<file path="src/rtl/tone_scheduler_if.sv">
// Request/tone bundle between the voice requesters (master) and the tone scheduler (slave).
interface tone_scheduler_if #(
  parameter int NUM_REQ = 4,
  parameter int DIV_BW  = 16,
  parameter int DUR_BW  = 8
);
  logic                       strb_i;
  logic [NUM_REQ-1:0]         req_i;
  logic [NUM_REQ*DIV_BW-1:0]  div_i;
  logic [NUM_REQ*DUR_BW-1:0]  dur_i;
  logic [NUM_REQ-1:0]         grant_o;
  logic [NUM_REQ-1:0]         done_o;
  logic [DIV_BW-1:0]          period_o;
  logic [DIV_BW-1:0]          duty_o;
  logic                       busy_o;

  modport master (
    output strb_i, req_i, div_i, dur_i,
    input  grant_o, done_o, period_o, duty_o, busy_o
  );

  modport slave (
    input  strb_i, req_i, div_i, dur_i,
    output grant_o, done_o, period_o, duty_o, busy_o
  );
endinterface

</file>
<file path="src/rtl/tone_scheduler.sv">
// Round-robin owner of a single PWM tone path: each winner plays max(dur,1) strobe beats,
// framed by one LOAD cycle before and one GAP cycle after; all outputs registered.
module tone_scheduler #(
  parameter int NUM_REQ = 4,
  parameter int DIV_BW  = 16,
  parameter int DUR_BW  = 8
) (
  input  logic            clk_i,
  input  logic            rst_i,
  tone_scheduler_if.slave bus
);
  localparam int PTR_BW = (NUM_REQ > 1) ? $clog2(NUM_REQ) : 1;

  typedef enum logic [1:0] {IDLE, LOAD, PLAY, GAP} state_t;

  state_t              r_state, w_state_nxt;
  logic [PTR_BW-1:0]   r_ptr, w_ptr_nxt;
  logic [PTR_BW-1:0]   r_win, w_win_nxt;
  logic [DIV_BW-1:0]   r_div, w_div_nxt;
  logic [DUR_BW-1:0]   r_rem, w_rem_nxt;
  logic [NUM_REQ-1:0]  r_grant, w_grant_nxt;
  logic [NUM_REQ-1:0]  r_done, w_done_nxt;
  logic [DIV_BW-1:0]   r_period, w_period_nxt;
  logic [DIV_BW-1:0]   r_duty, w_duty_nxt;
  logic                r_busy, w_busy_nxt;

  logic [DIV_BW-1:0]   w_div_arr [NUM_REQ];
  logic [DUR_BW-1:0]   w_dur_arr [NUM_REQ];
  logic [DUR_BW-1:0]   w_dur_sel;
  logic [PTR_BW-1:0]   w_rr;
  logic                w_any;
  logic                w_owner_req;
  int                  w_idx;

  always_comb begin
    for (int n = 0; n < NUM_REQ; n++) begin
      w_div_arr[n] = bus.div_i[n*DIV_BW +: DIV_BW];
      w_dur_arr[n] = bus.dur_i[n*DUR_BW +: DUR_BW];
    end
  end

  // Scan from the farthest candidate back to the nearest so the index right after r_ptr wins.
  always_comb begin
    w_rr  = r_ptr;
    w_idx = 0;
    for (int i = NUM_REQ; i >= 1; i--) begin
      w_idx = int'(r_ptr) + i;
      if (w_idx >= NUM_REQ) w_idx = w_idx - NUM_REQ;
      if (bus.req_i[PTR_BW'(w_idx)]) w_rr = PTR_BW'(w_idx);
    end
  end

  assign w_any       = |bus.req_i;
  assign w_owner_req = bus.req_i[r_win];
  assign w_dur_sel   = w_dur_arr[w_rr];

  always_comb begin
    w_state_nxt  = r_state;
    w_ptr_nxt    = r_ptr;
    w_win_nxt    = r_win;
    w_div_nxt    = r_div;
    w_rem_nxt    = r_rem;
    w_grant_nxt  = r_grant;
    w_done_nxt   = '0;
    w_period_nxt = r_period;
    w_duty_nxt   = r_duty;
    case (r_state)
      IDLE: begin
        if (w_any) begin
          w_state_nxt = LOAD;
          w_win_nxt   = w_rr;
          w_ptr_nxt   = w_rr;
          w_grant_nxt = NUM_REQ'(1) << w_rr;
          w_div_nxt   = w_div_arr[w_rr];
          w_rem_nxt   = (w_dur_sel == '0) ? DUR_BW'(1) : w_dur_sel;
        end
      end
      LOAD: begin
        if (!w_owner_req) begin
          w_state_nxt = GAP;
          w_grant_nxt = '0;
        end else begin
          w_state_nxt  = PLAY;
          w_period_nxt = r_div;
          w_duty_nxt   = r_div >> 1;
        end
      end
      PLAY: begin
        // A dropped request beats a coinciding final strobe: no done pulse on abort.
        if (!w_owner_req) begin
          w_state_nxt  = GAP;
          w_grant_nxt  = '0;
          w_period_nxt = '0;
          w_duty_nxt   = '0;
        end else if (bus.strb_i) begin
          if (r_rem == DUR_BW'(1)) begin
            w_state_nxt  = GAP;
            w_done_nxt   = r_grant;
            w_grant_nxt  = '0;
            w_period_nxt = '0;
            w_duty_nxt   = '0;
          end else begin
            w_rem_nxt = r_rem - DUR_BW'(1);
          end
        end
      end
      GAP: begin
        w_state_nxt = IDLE;
      end
      default: begin
        w_state_nxt = IDLE;
      end
    endcase
    w_busy_nxt = (w_state_nxt != IDLE);
  end

  always_ff @(posedge clk_i or posedge rst_i) begin
    if (rst_i) begin
      r_state  <= IDLE;
      r_ptr    <= PTR_BW'(NUM_REQ - 1);
      r_win    <= '0;
      r_div    <= '0;
      r_rem    <= '0;
      r_grant  <= '0;
      r_done   <= '0;
      r_period <= '0;
      r_duty   <= '0;
      r_busy   <= 1'b0;
    end else begin
      r_state  <= w_state_nxt;
      r_ptr    <= w_ptr_nxt;
      r_win    <= w_win_nxt;
      r_div    <= w_div_nxt;
      r_rem    <= w_rem_nxt;
      r_grant  <= w_grant_nxt;
      r_done   <= w_done_nxt;
      r_period <= w_period_nxt;
      r_duty   <= w_duty_nxt;
      r_busy   <= w_busy_nxt;
    end
  end

  assign bus.grant_o  = r_grant;
  assign bus.done_o   = r_done;
  assign bus.period_o = r_period;
  assign bus.duty_o   = r_duty;
  assign bus.busy_o   = r_busy;
endmodule
</file>
<file path="src/flat_wrapper.sv">
// flat-port wrapper written by rule: the top's interface ports become plain ports
module tone_scheduler_flat 
#(
  parameter int NUM_REQ = 4,
  parameter int DIV_BW  = 16,
  parameter int DUR_BW  = 8
)
  (clk_i, rst_i, bus_strb_i, bus_req_i, bus_div_i, bus_dur_i, bus_grant_o, bus_done_o, bus_period_o, bus_duty_o, bus_busy_o);
  tone_scheduler_if #(.NUM_REQ(NUM_REQ), .DIV_BW(DIV_BW), .DUR_BW(DUR_BW)) bus_i ();
  input  logic clk_i;
  input  logic rst_i;
  input wire logic [$bits(bus_i.strb_i)-1:0] bus_strb_i;
  input wire logic [$bits(bus_i.req_i)-1:0] bus_req_i;
  input wire logic [$bits(bus_i.div_i)-1:0] bus_div_i;
  input wire logic [$bits(bus_i.dur_i)-1:0] bus_dur_i;
  output wire logic [$bits(bus_i.grant_o)-1:0] bus_grant_o;
  output wire logic [$bits(bus_i.done_o)-1:0] bus_done_o;
  output wire logic [$bits(bus_i.period_o)-1:0] bus_period_o;
  output wire logic [$bits(bus_i.duty_o)-1:0] bus_duty_o;
  output wire logic [$bits(bus_i.busy_o)-1:0] bus_busy_o;
  assign bus_i.strb_i = bus_strb_i;
  assign bus_i.req_i = bus_req_i;
  assign bus_i.div_i = bus_div_i;
  assign bus_i.dur_i = bus_dur_i;
  assign bus_grant_o = bus_i.grant_o;
  assign bus_done_o = bus_i.done_o;
  assign bus_period_o = bus_i.period_o;
  assign bus_duty_o = bus_i.duty_o;
  assign bus_busy_o = bus_i.busy_o;
  tone_scheduler #(.NUM_REQ(NUM_REQ), .DIV_BW(DIV_BW), .DUR_BW(DUR_BW)) u_core (.clk_i(clk_i), .rst_i(rst_i), .bus(bus_i));
endmodule
</file>
<file path="config.mk">
export PLATFORM = ihp-sg13g2
export DESIGN_NAME = tone_scheduler_flat
export DESIGN_NICKNAME = d
export VERILOG_FILES = /design/src/rtl/tone_scheduler_if.sv /design/src/rtl/tone_scheduler.sv /design/src/flat_wrapper.sv
export SDC_FILE = /design/constraint.sdc
export NUM_CORES = 1
export LEC_CHECK = 0
export ABC_CLOCK_PERIOD_IN_PS = 3200
export BUFFER_PORTS_ARGS = -buffer_cell sg13g2_buf_4
export CAP_MARGIN = 5
export CORE_MARGIN = 30
export CORE_UTILIZATION = 54
export DETAILED_ROUTE_END_ITERATION = 16
export PLACE_DENSITY = 0.84
export SLEW_MARGIN = 40
export SYNTH_ARGS = -nofsm -noshare
export SYNTH_HDL_FRONTEND = slang
export SYNTH_SLANG_ARGS = --single-unit
</file>
<file path="constraint.sdc">
create_clock -name clk_i -period 3.2 [get_ports clk_i]
set_input_delay 0.32 -clock clk_i [delete_from_list [all_inputs] [get_ports clk_i]]
set_output_delay 0.32 -clock clk_i [all_outputs]
set_load 0.1 [all_outputs]
</file>
* Word-level counts from Yosys, hierarchy flattened *
Cells that the tools add are included.

storage, ports and cells
  output and inout port bits = 41
  input port bits = 103
  register bits after elaboration = 71

cells by class
  eq/ne operators = 12
  order comparisons = 10
  mux-type cells = 57
  bitwise gates (word level) = 1
  add/subtract/negate cells = 9
  reductions and logical operators = 11
  shifts and indexed selects = 1

operator list
  cell                 count
  $mux 16              7
  $pmux 16 s2          2
  $mux 8               7
  $mux 4               9
  $bmux 16 s2          1
  $mux 2               12
  $bmux 8 s2           1
  $lt 2x4->1 const B   4
  $pmux 8 s2           1
  $ge 3x3->1 const B   4
  $pmux 4 s3           1
  $bmux 1 s2           5
  $mux 1               10
  $reduce_and 5->1     2
  $eq 8x1->1 const B   1
  $logic_not 8->1      1
  $pmux 2 s4           1
  $sub 2x1->2 const B  4
  $sub 8x1->8 const B  1
  $add 2x2->3 const B  2
  $ne 2x1->1 const B   3
  $ne 2x2->1 const B   3
  $ne 3x3->1 const B   2
  $reduce_bool 2->1    3
  other kinds (13)     14

* Logic depth before layout (Yosys ltp) *
Gate-level depths: netlist of the first run.

  word-level depth = 18
  mapped depth = 9
  mapped depth without buffers = 7

* Least setup slack after synthesis of the first run *
No wires, ideal clock.

  path kind = in2reg
  start = input bus_req_i[0]
  end = register u_core.r_rem[0]
  required time = 3.073 ns
  slack = 1.777 ns
  arrival time = 1.296 ns
  stages on the path = 9
  path through = nor2_1 o21ai_1 and3_1 buf_4 buf_16 mux2_1 mux2_1 or4_1 o21ai_1

between the ends
  cells in the longest elaborated chain, start to end = 15

ends and longest elaborated chain
  what                                        line                   RTL
  start: declaration                          flat_wrapper.sv:13     input wire logic [$bits(bus_i.req_i)-1:0] bus_req_i;
  $bmux 1 s2                                  tone_scheduler.sv:49   if (bus.req_i[PTR_BW'(w_idx)]) w_rr = PTR_BW'(w_idx);
  $mux 1 (implied by the code) (2 in series)  tone_scheduler.sv:49
  $mux 2 (4 in series)                        tone_scheduler.sv:49
  $not 2->3 (implied by the code)             tone_scheduler.sv:55   assign w_dur_sel = w_dur_arr[w_rr];
  $bmux 8 s2                                  tone_scheduler.sv:55
  $mux 8 (implied by the code) (2 in series)  tone_scheduler.sv:55
  $logic_not 8->1                             tone_scheduler.sv:75   w_rem_nxt = (w_dur_sel == '0) ? DUR_BW'(1) : w_dur_sel;
  $mux 8                                      tone_scheduler.sv:75
  $mux 8                                      tone_scheduler.sv:69   if (w_any) begin
  $pmux 8 s2                                  tone_scheduler.sv:67   case (r_state)
  end signal: assignment                      tone_scheduler.sv:134  r_rem <= w_rem_nxt;
  end: declaration                            tone_scheduler.sv:20   logic [DUR_BW-1:0] r_rem, w_rem_nxt;

Parallel ways exist; a longest one is shown, timed or not. The select of a mux whose other input is x is not followed.
A chain may end at the register's enable or synchronous reset.

* Worst setup path in the final report of the first run *
  start = register u_core.r_ptr[1]
  end = register u_core.r_rem[0]

between the ends
  cells in the longest elaborated chain, start to end = 18

ends and longest elaborated chain
  what                                            line                   RTL
  start: declaration                              tone_scheduler.sv:17   logic [PTR_BW-1:0] r_ptr, w_ptr_nxt;
  start signal: assignment                        tone_scheduler.sv:120  r_ptr <= PTR_BW'(NUM_REQ - 1);
  start signal: assignment                        tone_scheduler.sv:131  r_ptr <= w_ptr_nxt;
  $add 2x3->4                                     tone_scheduler.sv:47   w_idx = int'(r_ptr) + i;
  $ge 4x3->1 or $sub 2x1->2 (tied branches)       tone_scheduler.sv:48   if (w_idx >= NUM_REQ) w_idx = w_idx - NUM_REQ;
  $mux 2                                          tone_scheduler.sv:48
  $bmux 1 s2                                      tone_scheduler.sv:49
  $mux 1 (implied by the code) (2 in series)      tone_scheduler.sv:49
  $mux 2 (3 in series)                            tone_scheduler.sv:49
  $mux 2 (*)                                      tone_scheduler.sv:49
  $not 2->3 (implied by the code) (*)             tone_scheduler.sv:55
  $bmux 8 s2 (*)                                  tone_scheduler.sv:55
  $mux 8 (implied by the code) (*) (2 in series)  tone_scheduler.sv:55
  $logic_not 8->1                                 tone_scheduler.sv:75
  $mux 8 (*)                                      tone_scheduler.sv:75
  $mux 8 (*)                                      tone_scheduler.sv:69
  $pmux 8 s2 (*)                                  tone_scheduler.sv:67

Mark *: on every way between the ends. The rest lies on a longest branch, timed or not. The select of a mux whose other input is x is not followed.

==> flow_summary.yaml, run 1 <==
floorplan:
  die_area_um2: 26500
  die_w_um: 163
  fp.dieH_um: 163
  ioPinCount: 144
  core_area_um2: 10400
  tap_cells: 0
  rows: 27
  initial_utilization_pct: 54.7
global_route:
  grt.overflow.total: 0
  grtUsageTotal_pct: 7.63
  grt_pass1_vias: 2790
  grt_start_max_net_pins: 9
  antenna_found_initial: 0
  grt_pass1_wl_um: 21800
detailed_routing:
  vias_per_cell: 6.01
  routed_wl_um: 15200
  drt_pass1_iterations: 4
  first_iter_violations: 164
  ant_nets: 0
  drc: 0
  post_drt_wl_per_cell_um: 34.5
  via_count: 2645
  route.metal4.wl_um: 311
  wl_metal2_um: 7950
  wl_metal3_um: 6900
clocking:
  path_clk_slew_ns: 0.05
  postCtsHoldBufs: 0
  cts_buffer_depth: 2
  cts_resized: 0
  numCtsBuffers: 9
  cts_root_buffer: "buf_4"
  clkSinkCount: 55
  h-tree-depth: 3
  cts_tree: "done"
  clk_latency_ns: 0.23
  cts_setup_buffers: 0
critical_path:
  worstPathRequired_ns: 3.31
  worstPathArrival_ns: 1.97
  slowest_stage: "buf_1"
  crit_start: "u_core.r_ptr[1]$_DFFE_PP1P_"
  worstReg2RegStart: "u_core.r_ptr[1]$_DFFE_PP1P_"
  r2r_slack_ns: 1.33
  critPathKind: "reg2reg"
  r2r.worst_path.cells: 9
  cp-start-kind: "flop"
  regToRegEndpoint: "u_core.r_rem[0]$_DFFE_PP0P_"
  path_cells: "and2_1 > o21ai_1 > and3_1 > buf_1 > buf_1 > mux2_1 > mux2_1 > or4_1 > o21ai_1"
  path_max_fanout: 8
  worstSetupEndpointType: "flop"
  max_stage_delay_ns: 0.26
synth:
  avgSynthCellArea_um2: 19.3
  syn_nets: 398
  yosysWarnings: 1
  synth_cells: 295
  synth_area_um2: 5710
  synth.yosys.seq_area_share_pct: 47.2
  synth_top_area_cell: "dfrbpq_1"
  synth.ff_latch_count: 55
  synth.top_cell.area_share_pct: 47.2
  synth.distinct_cells: 28
  synth_top_cells_by_area: "dfrbpq_1, mux2_1, mux4_1"
layout:
  drive_gt1_share_pct: 35.2
  fin_util_pct: 74.6
  nets: 544
  layout_commonest_cell: "buf_4"
  final_cell_mix: "buf_4, dfrbpq_1, mux2_1"
  final_cells: 440
  antennaDiodeCount: 0
  syn_to_final_growth_pct: 36.4
min_path:
  hp-start: "u_core.bus.grant_o[1]$_DFFE_PP0P_"
  min_to: "u_core.bus.done_o[1]$_DFF_PP0_"
  holdPathStages: 1
  min-delay-path-class: "reg2reg"
power:
  power.share.clock_pct: 6.7
  internal_power_mw: 2.24
  finalPower_mw: 3.60
  power_frac_comb_pct: 52.3
  netSwitchingFraction_pct: 37.8
  p_sw_mw: 1.36
  p_per_area_nw_per_um2: 463
  power_leakage_nw: 237
  irDropWorstVdd_mv: 3.66
  seqPwrFrac_pct: 41.0
sta:
  rsz0062_at_grt: "no"
  setup_tns_ns: 0
  hold_slack_ns: 0.291
  period_minus_slack_ns: 1.87
  worst-slew-pin-transition_ns: 0.470
  finalMaxSlewViolations: 0
  max_freq_ghz: 0.535
  drv_fanout: 0
  setup_violations: 0
  fin_skew_ns: 0.00527
  fin_crit_sh_pct: 58.4
  final_hold_viol_count: 0
  slew_headroom_pct: 81.3
place:
  portBuffers: 142
  dp_hpwl_um: 13300
  place.gp.congestion: 0.596
  dp.cells: 430
outcome:
  status: "complete, no violations"
job:
  drv_cap: 0
==> critical path, delay by kind of cell, from the launching register on <==
family / cells / cell delay, ns
flops: 1 / 0.24
compound gates: 2 / 0.20
simple gates: 3 / 0.52
buf+inv: 2 / 0.45
mux: 2 / 0.34
==> state kept, by name, summed over array words and instances (netlist names) <==
name,cells
u_core.r_div,16
u_core.bus.period_o,15
u_core.r_rem,8
u_core.bus.done_o,4
u_core.bus.grant_o,4
u_core.r_ptr,2
u_core.r_state,2
u_core.r_win,2
u_core.bus.busy_o,1
u_core.bus.duty_o,1
==> synth_stat cells <==
cell and count:
nor4_2 2, nor2b_2 1, a21o_1 4, nor2_1 12
buf_2 6, and2_1 9, dfrbpq_1 55, nand2_1 9
inv_1 31, nor3_1 4, nand3_1 4, mux2_1 38
nor2b_1 4, o21ai_1 26, mux4_1 18, nand4_1 1
nor4_1 1, a21oi_1 12, a21oi_2 1, or4_1 2
or3_1 1, a22oi_1 21, buf_16 1, and3_1 1
nand2b_1 4, buf_1 23, buf_4 3, tielo 1
==> kinds of logic (layout without fill, tap and decap cells) <==
group	after synthesis	in the layout	share of synthesized area (%)
AND/OR/NAND/NOR	55	55	8.97
flip-flops	55	55	47.2
buffers and inverters	64	209	8.40
other	1	1	0.127
multiplexers	56	56	24.1
AO/OA/AOI/OAI	64	64	11.2
==> power groups by stage <==
stage                     Sequential (mW)  Combinational, mW  Clock (mW)
after CTS                            1.48               1.89       0.247
after detailed placement             1.49               1.89           0
after global placement               1.48               1.84           0
after floorplan                      1.74               1.22           0
final                                1.48               1.88       0.241
after global routing                 1.50               1.99       0.267
==> worst max path at each step <==
stage                                   endpoint  slack (ns)  cells after the start
global placement    u_core.r_div[13]$_DFFE_PP0P_        1.30                      7
CTS                  u_core.r_rem[0]$_DFFE_PP0P_        1.32                      9
finish               u_core.r_rem[0]$_DFFE_PP0P_        1.33                      9
detailed placement   u_core.r_rem[0]$_DFFE_PP0P_        1.21                     10
global route         u_core.r_rem[0]$_DFFE_PP0P_        1.21                      9
floorplan            u_core.bus.busy_o$_DFF_PP0_        1.71                      1
==> area by class of cell <==
| type | count | area, µm² |
|---|---|---|
| Sequential cell | 55 | 2690 |
| Clock buffer | 9 | 131 |
| Tie cell | 1 | 7.26 |
| Timing Repair Buffer | 168 | 2250 |
| Inverter | 31 | 169 |
| Clock inverter | 1 | 5.44 |
| Fill cell | 427 | 2650 |
| Multi-Input combinational cell | 175 | 2530 |
==> stage by stage <==
step / setup WS, ns / area (µm²)
6_report: 1.33 / 7780
5_1_grt: 1.21 / 7780
4_1_cts: 1.32 / 7780
3_5_place_dp: 1.21 / 7650
3_3_place_gp: 1.30 / 7650
2_1_floorplan: 1.71 / 5710
==> metal layers <==
metal   share of wire (%)  track usage, %  vias up
Metal5                  0               0        -
Metal4                2.1           0.120        0
Metal3                 46            12.1       53
Metal2                 52            19.1     1203
Metal1                  -               -     1389
No activity file was read; power rests on OpenSTA's default activity.
==> inputs of run 2 (changes only) <==
--- a/config.mk
+++ b/config.mk
@@ -5,13 +5,13 @@
 export SDC_FILE = /design/constraint.sdc
 export NUM_CORES = 1
 export LEC_CHECK = 0
-export ABC_CLOCK_PERIOD_IN_PS = 3200
+export ABC_CLOCK_PERIOD_IN_PS = 1550
 export BUFFER_PORTS_ARGS = -buffer_cell sg13g2_buf_4
 export CAP_MARGIN = 5
 export CORE_MARGIN = 30
-export CORE_UTILIZATION = 54
+export CORE_UTILIZATION = 45
 export DETAILED_ROUTE_END_ITERATION = 16
-export PLACE_DENSITY = 0.84
+export PLACE_DENSITY = 0.74
 export SLEW_MARGIN = 40
 export SYNTH_ARGS = -nofsm -noshare
 export SYNTH_HDL_FRONTEND = slang
==> constraint.sdc (replaced) <==
create_clock -name clk_i -period 1.55 [get_ports clk_i]
set_input_delay 0.155 -clock clk_i [delete_from_list [all_inputs] [get_ports clk_i]]
set_output_delay 0.155 -clock clk_i [all_outputs]
set_load 0.1 [all_outputs]
==> flow_summary.yaml, run 2 (same netlist as run 1, synthesis figures left out) <==
outcome:
  status: "complete, no violations"
layout:
  multiInputGateArea_um2: 2530
  syn_to_final_growth_pct: 39.1
  drive_gt1_share_pct: 36.4
  fin_util_pct: 64.5
  antennaDiodeCount: 0
  seqCellArea_um2: 2700
  regMostFlops: "u_core.r_div"
  nFillCells: 586
  final_cell_mix: "buf_4, dfrbpq_1, mux2_1"
  nets: 557
  layout_commonest_cell: "buf_4"
  largest_register_ffs: 16
job:
  drv_cap: 0
floorplan:
  tap_cells: 0
  fp.dieH_um: 173
  ioPinCount: 144
  core_area_um2: 12300
  die_area_um2: 29800
  rows: 29
  initial_utilization_pct: 46.3
  die_w_um: 173
place:
  dp_hpwl_um: 13100
  portBuffers: 142
  post-place-ws_ns: 0.00688
  place.gp.congestion: 0.607
detailed_routing:
  vias_per_cell: 5.85
  drc: 0
  drt_pass1_iterations: 4
  wl_metal2_um: 7870
  first_iter_violations: 161
  ant_nets: 0
  routed_wl_um: 15400
  wl_metal3_um: 7460
  route.metal4.wl_um: 83
  post_drt_wl_per_cell_um: 34.0
  via_count: 2652
power:
  internal_power_mw: 4.73
  seqPwrFrac_pct: 40.0
  p_sw_mw: 2.88
  p_per_area_nw_per_um2: 959
  power_frac_comb_pct: 53.3
  power_leakage_nw: 343
  netSwitchingFraction_pct: 37.9
  power.share.clock_pct: 6.8
  irDropWorstVdd_mv: 12.2
critical_path:
  max_stage_delay_ns: 0.22
  worstSetupEndpointType: "flop"
  path_max_fanout: 7
  worstReg2RegStart: "u_core.r_ptr[1]$_DFFE_PP1P_"
  critPathKind: "reg2reg"
  crit_buf_inv: 1
  path_cells: "nor2b_2 > o21ai_1 > and3_2 > buf_2 > mux2_1 > mux2_1 > or4_1 > o21ai_1"
  crit_family: "simple AND/OR/NAND/NOR gates"
  crit_start: "u_core.r_ptr[1]$_DFFE_PP1P_"
  slowest_stage: "dfrbpq_2"
  worstPathRequired_ns: 1.66
  cp-start-kind: "flop"
  worstPathArrival_ns: 1.59
sta:
  setup_ws_ns: 0.0765
  max_freq_ghz: 0.679
  drv_fanout: 0
  period_minus_slack_ns: 1.47
  setup_tns_ns: 0
  final_hold_viol_count: 0
  setup_violations: 0
  fin_crit_sh_pct: 95.1
  slew_headroom_pct: 85.4
  worst-slew-pin-transition_ns: 0.367
  finalMaxSlewViolations: 0
  hold_slack_ns: 0.190
  fin_skew_ns: 0.00453
  rsz0062_at_grt: "no"
global_route:
  grt_pass1_vias: 2874
  grt_pass1_wl_um: 21900
  grt.overflow.total: 0
  grt_start_max_net_pins: 9
  grtUsageTotal_pct: 6.87
  antenna_found_initial: 0
min_path:
  hp-start: "bus_req_i[0]"
  min-delay-path-class: "in2reg"
clocking:
  numCtsBuffers: 9
  clkSinkCount: 55
  cts_buffer_depth: 2
  cts_tree: "done"
  h-tree-depth: 3
  cts_root_buffer: "buf_4"
  path_clk_slew_ns: 0.05
  clk_latency_ns: 0.23
  postCtsHoldBufs: 0
## run 2: changes by cell type in the layout (fill, tap and decap cells not counted), sizes merged
cell	previous run	this run
buf	177	190
## run 2: per-layer routing
layer	up-vias	global-route usage (%)	share of wire (%)
Metal5	-	0	0.039
Metal4	2	0.0153	0.54
Metal2	1214	16.5	51
Metal3	22	11.5	48
Metal1	1414	-	-
## run 2: power groups by stage
| stage | clock [mW] | combinational, mW | sequential, mW |
|---|---|---|---|
| floorplan | 0 | 2.52 | 3.59 |
| global placement | 0 | 3.93 | 3.05 |
| detailed placement | 0 | 3.99 | 3.07 |
| CTS | 0.530 | 4.01 | 3.04 |
| global route | 0.568 | 4.30 | 3.09 |
| finish | 0.516 | 4.06 | 3.04 |
## run 2: layout make-up
cell class | instances | area share (%)
flip-flops and latches | 55 | 34.0
multi-input cells | 175 | 31.8
repair buffers | 181 | 30.3
inverters | 31 | 2.13
clock buffers | 9 | 1.65
tie cells | 1 | 0.0914
clock inverters | 1 | 0.0686
## run 2: worst paths after layout
path | cells past startpoint | slack, ns | to
hold reg to reg | 1 | 0.30 | u_core.bus.done_o[3]$_DFF_PP0_
hold / removal | 3 | 0.19 | u_core.bus.busy_o$_DFF_PP0_
setup / recovery | 8 | 0.08 | u_core.r_rem[0]$_DFFE_PP0P_
setup reg to reg | 8 | 0.08 | u_core.r_rem[0]$_DFFE_PP0P_
min in group asynchronous | 2 | 0.22 | u_core.r_state[0]$_DFF_PP0_
max in group asynchronous | 4 | 0.90 | u_core.bus.period_o[5]$_DFFE_PP0P_
## run 2: timing repair
action,4_1_cts,5_1_grt
gates resized for setup,1,2
pin swaps,0,3
endpoints found under the setup margin,1,15
setup buffers,0,6
## run 2: per-stage QoR
step | cell area [µm²] | std cells | total power [mW]
after global placement | 7740 | 437 | 6.98
final | 7940 | 453 | 7.61
after global routing | 7940 | 453 | 7.96
after floorplan | 5710 | 295 | 6.11
after detailed placement | 7740 | 437 | 7.06
after CTS | 7880 | 447 | 7.59
## run 2: worst reg2reg max path: stages, from the launching register on
cell	delay [ns]
dfrbpq_2	0.22
nor2b_2	0.09
o21ai_1	0.13
and3_2	0.21
buf_2	0.11
mux2_1	0.17
mux2_1	0.15
or4_1	0.19
o21ai_1	0.08
==> inputs of run 3 (changes only) <==
--- a/config.mk
+++ b/config.mk
@@ -12,6 +12,7 @@
 export CORE_UTILIZATION = 45
 export DETAILED_ROUTE_END_ITERATION = 16
 export PLACE_DENSITY = 0.74
+export REMOVE_ABC_BUFFERS = 1
 export SLEW_MARGIN = 40
 export SYNTH_ARGS = -nofsm -noshare
 export SYNTH_HDL_FRONTEND = slang
==> flow_summary.yaml, run 3 (same netlist as run 1, synthesis figures left out) <==
floorplan:
  rows: 29
  die_area_um2: 29800
  ioPinCount: 144
  core_area_um2: 12300
  initial_utilization_pct: 46.3
  tap_cells: 0
  fp.dieH_um: 173
  die_w_um: 173
clocking:
  h-tree-depth: 3
  clkSinkCount: 55
  cts_buffer_depth: 2
  numCtsBuffers: 9
  cts_root_buffer: "buf_4"
  clk_latency_ns: 0.23
  cts_tree: "done"
  path_clk_slew_ns: 0.05
detailed_routing:
  via_count: 2571
  drc: 0
  vias_per_cell: 5.76
  post_drt_wl_per_cell_um: 32.9
  route.metal4.wl_um: 27
  drt_pass1_iterations: 4
  ant_nets: 0
  wl_metal3_um: 7540
  first_iter_violations: 103
  routed_wl_um: 14700
  wl_metal2_um: 7080
global_route:
  grt-busiest-layer: "Metal2"
  grt_pass1_wl_um: 21100
  grt.overflow.total: 0
  grtUsageTotal_pct: 6.53
  grt_start_max_net_pins: 9
  use_metal4_pct: 0
  gr-usage-metal2_pct: 14.4
  gr-usage-metal3_pct: 11.9
  antenna_found_initial: 0
  grt_pass1_vias: 2813
critical_path:
  worstSetupEndpointType: "flop"
  r2r_slack_ns: 0.10
  worstPathArrival_ns: 1.55
  r2r.worst_path.cells: 8
  slowest_stage: "dfrbpq_2"
  worstReg2RegStart: "u_core.r_ptr[1]$_DFFE_PP1P_"
  path_max_fanout: 7
  worstPathRequired_ns: 1.65
  max_stage_delay_ns: 0.22
  crit_family: "simple AND/OR/NAND/NOR gates"
  cp-start-kind: "flop"
  crit_buf_inv: 1
  critPathKind: "reg2reg"
  regToRegEndpoint: "u_core.r_rem[0]$_DFFE_PP0P_"
  path_cells: "nor2b_2 > o21ai_1 > and3_2 > buf_1 > mux2_1 > mux2_1 > or4_1 > o21ai_1"
layout:
  largest_register_ffs: 16
  final_area_um2: 7860
  syn_to_final_growth_pct: 37.7
  final_cell_mix: "buf_4, dfrbpq_1, mux2_1"
  regMostFlops: "u_core.r_div"
  antennaDiodeCount: 0
  layout_commonest_cell: "buf_4"
  drive_gt1_share_pct: 36.8
  nets: 550
sta:
  rsz0062_at_grt: "no"
  finalMaxSlewViolations: 0
  setup_violations: 0
  final_hold_viol_count: 0
  fin_crit_sh_pct: 93.5
  period_minus_slack_ns: 1.45
  worst-slew-pin-transition_ns: 0.338
  fin_skew_ns: 0.00500
  setup_tns_ns: 0
  drv_fanout: 0
  max_freq_ghz: 0.690
  slew_headroom_pct: 86.5
place:
  portBuffers: 142
  place.gp.congestion: 0.614
  dpl_cell_area_um2: 7710
  dp_hpwl_um: 12700
power:
  p_per_area_nw_per_um2: 956
  irDropWorstVdd_mv: 9.21
  power_leakage_nw: 344
job:
  drv_cap: 0
min_path:
  min_to: "u_core.bus.busy_o$_DFF_PP0_"
  min-delay-path-class: "in2reg"
  hp-start: "bus_req_i[0]"
  holdPathStages: 3
outcome:
  status: "complete, no violations"
==> run 3: changes by cell type in the layout (fill, tap and decap cells not counted), sizes merged <==
| cell | previous run | this run |
|---|---|---|
| buf | 190 | 183 |
==> run 3: worst reg2reg max path, stage by stage (launching register included) <==
cell	delay (ns)
dfrbpq_2	0.22
nor2b_2	0.09
o21ai_1	0.12
and3_2	0.18
buf_1	0.11
mux2_1	0.17
mux2_1	0.13
or4_1	0.21
o21ai_1	0.09
==> run 3: what timing repair did <==
| item | CTS | global route |
|---|---|---|
| hold endpoints to repair | 0 | 0 |
| setup buffers | 0 | 1 |
| setup endpoints to repair | 0 | 6 |
| resized for setup | 0 | 2 |
| hold buffers | 0 | 0 |
==> run 3: worst max-delay path by stage <==
| stage | startpoint | endpoint | slack (ns) | cells past startpoint |
|---|---|---|---|---|
| after floorplan | u_core.r_ptr[1]$_DFFE_PP1P_ | u_core.r_rem[0]$_DFFE_PP0P_ | -0.89 | 6 |
| after CTS | u_core.r_ptr[1]$_DFFE_PP1P_ | u_core.r_rem[0]$_DFFE_PP0P_ | 0.02 | 9 |
| final | u_core.r_ptr[1]$_DFFE_PP1P_ | u_core.r_rem[0]$_DFFE_PP0P_ | 0.10 | 8 |
| after global routing | u_core.r_ptr[0]$_DFFE_PP1P_ | u_core.r_rem[0]$_DFFE_PP0P_ | 0.01 | 9 |
| after detailed placement | u_core.r_ptr[1]$_DFFE_PP1P_ | u_core.r_rem[0]$_DFFE_PP0P_ | 0.04 | 9 |
| after global placement | u_core.r_ptr[1]$_DFFE_PP1P_ | u_core.r_rem[0]$_DFFE_PP0P_ | 0.1 | 8 |
==> run 3: per-stage QoR <==
step | hold WS, ns | util [%] | instances | setup slack [ns] | total power [mW]
2_1_floorplan | 0.285 | - | 262 | -0.886 | 6.04
6_report | 0.179 | 63.8 | 446 | 0.101 | 7.51
5_1_grt | 0.174 | 63.8 | 446 | 0.0148 | 7.87
3_5_place_dp | 0.277 | 62.7 | 435 | 0.0406 | 7.03
4_1_cts | 0.169 | 63.8 | 445 | 0.0247 | 7.54
3_3_place_gp | 0.282 | 62.7 | 435 | 0.0962 | 6.97
==> run 3: area by class of cell <==
| type | count | area (µm²) |
|---|---|---|
| Timing Repair Buffer | 174 | 2330 |
| Inverter | 31 | 169 |
| Clock buffer | 9 | 131 |
| Clock inverter | 1 | 5.44 |
| Fill cell | 602 | 4450 |
| Sequential cell | 55 | 2700 |
| Tie cell | 1 | 7.26 |
| Multi-Input combinational cell | 175 | 2530 |
==> run 3: routing by layer <==
metal	vias up	part of all wire, %
Metal4	2	0.18
Metal1	1403	-
Metal3	9	51
Metal5	-	0.020
Metal2	1157	48
==> run 3: power by group <==
group          internal [mW]  switching (mW)
Clock                  0.216           0.286
Sequential              2.76           0.285
Combinational           1.70            2.27
Total                   4.67            2.84
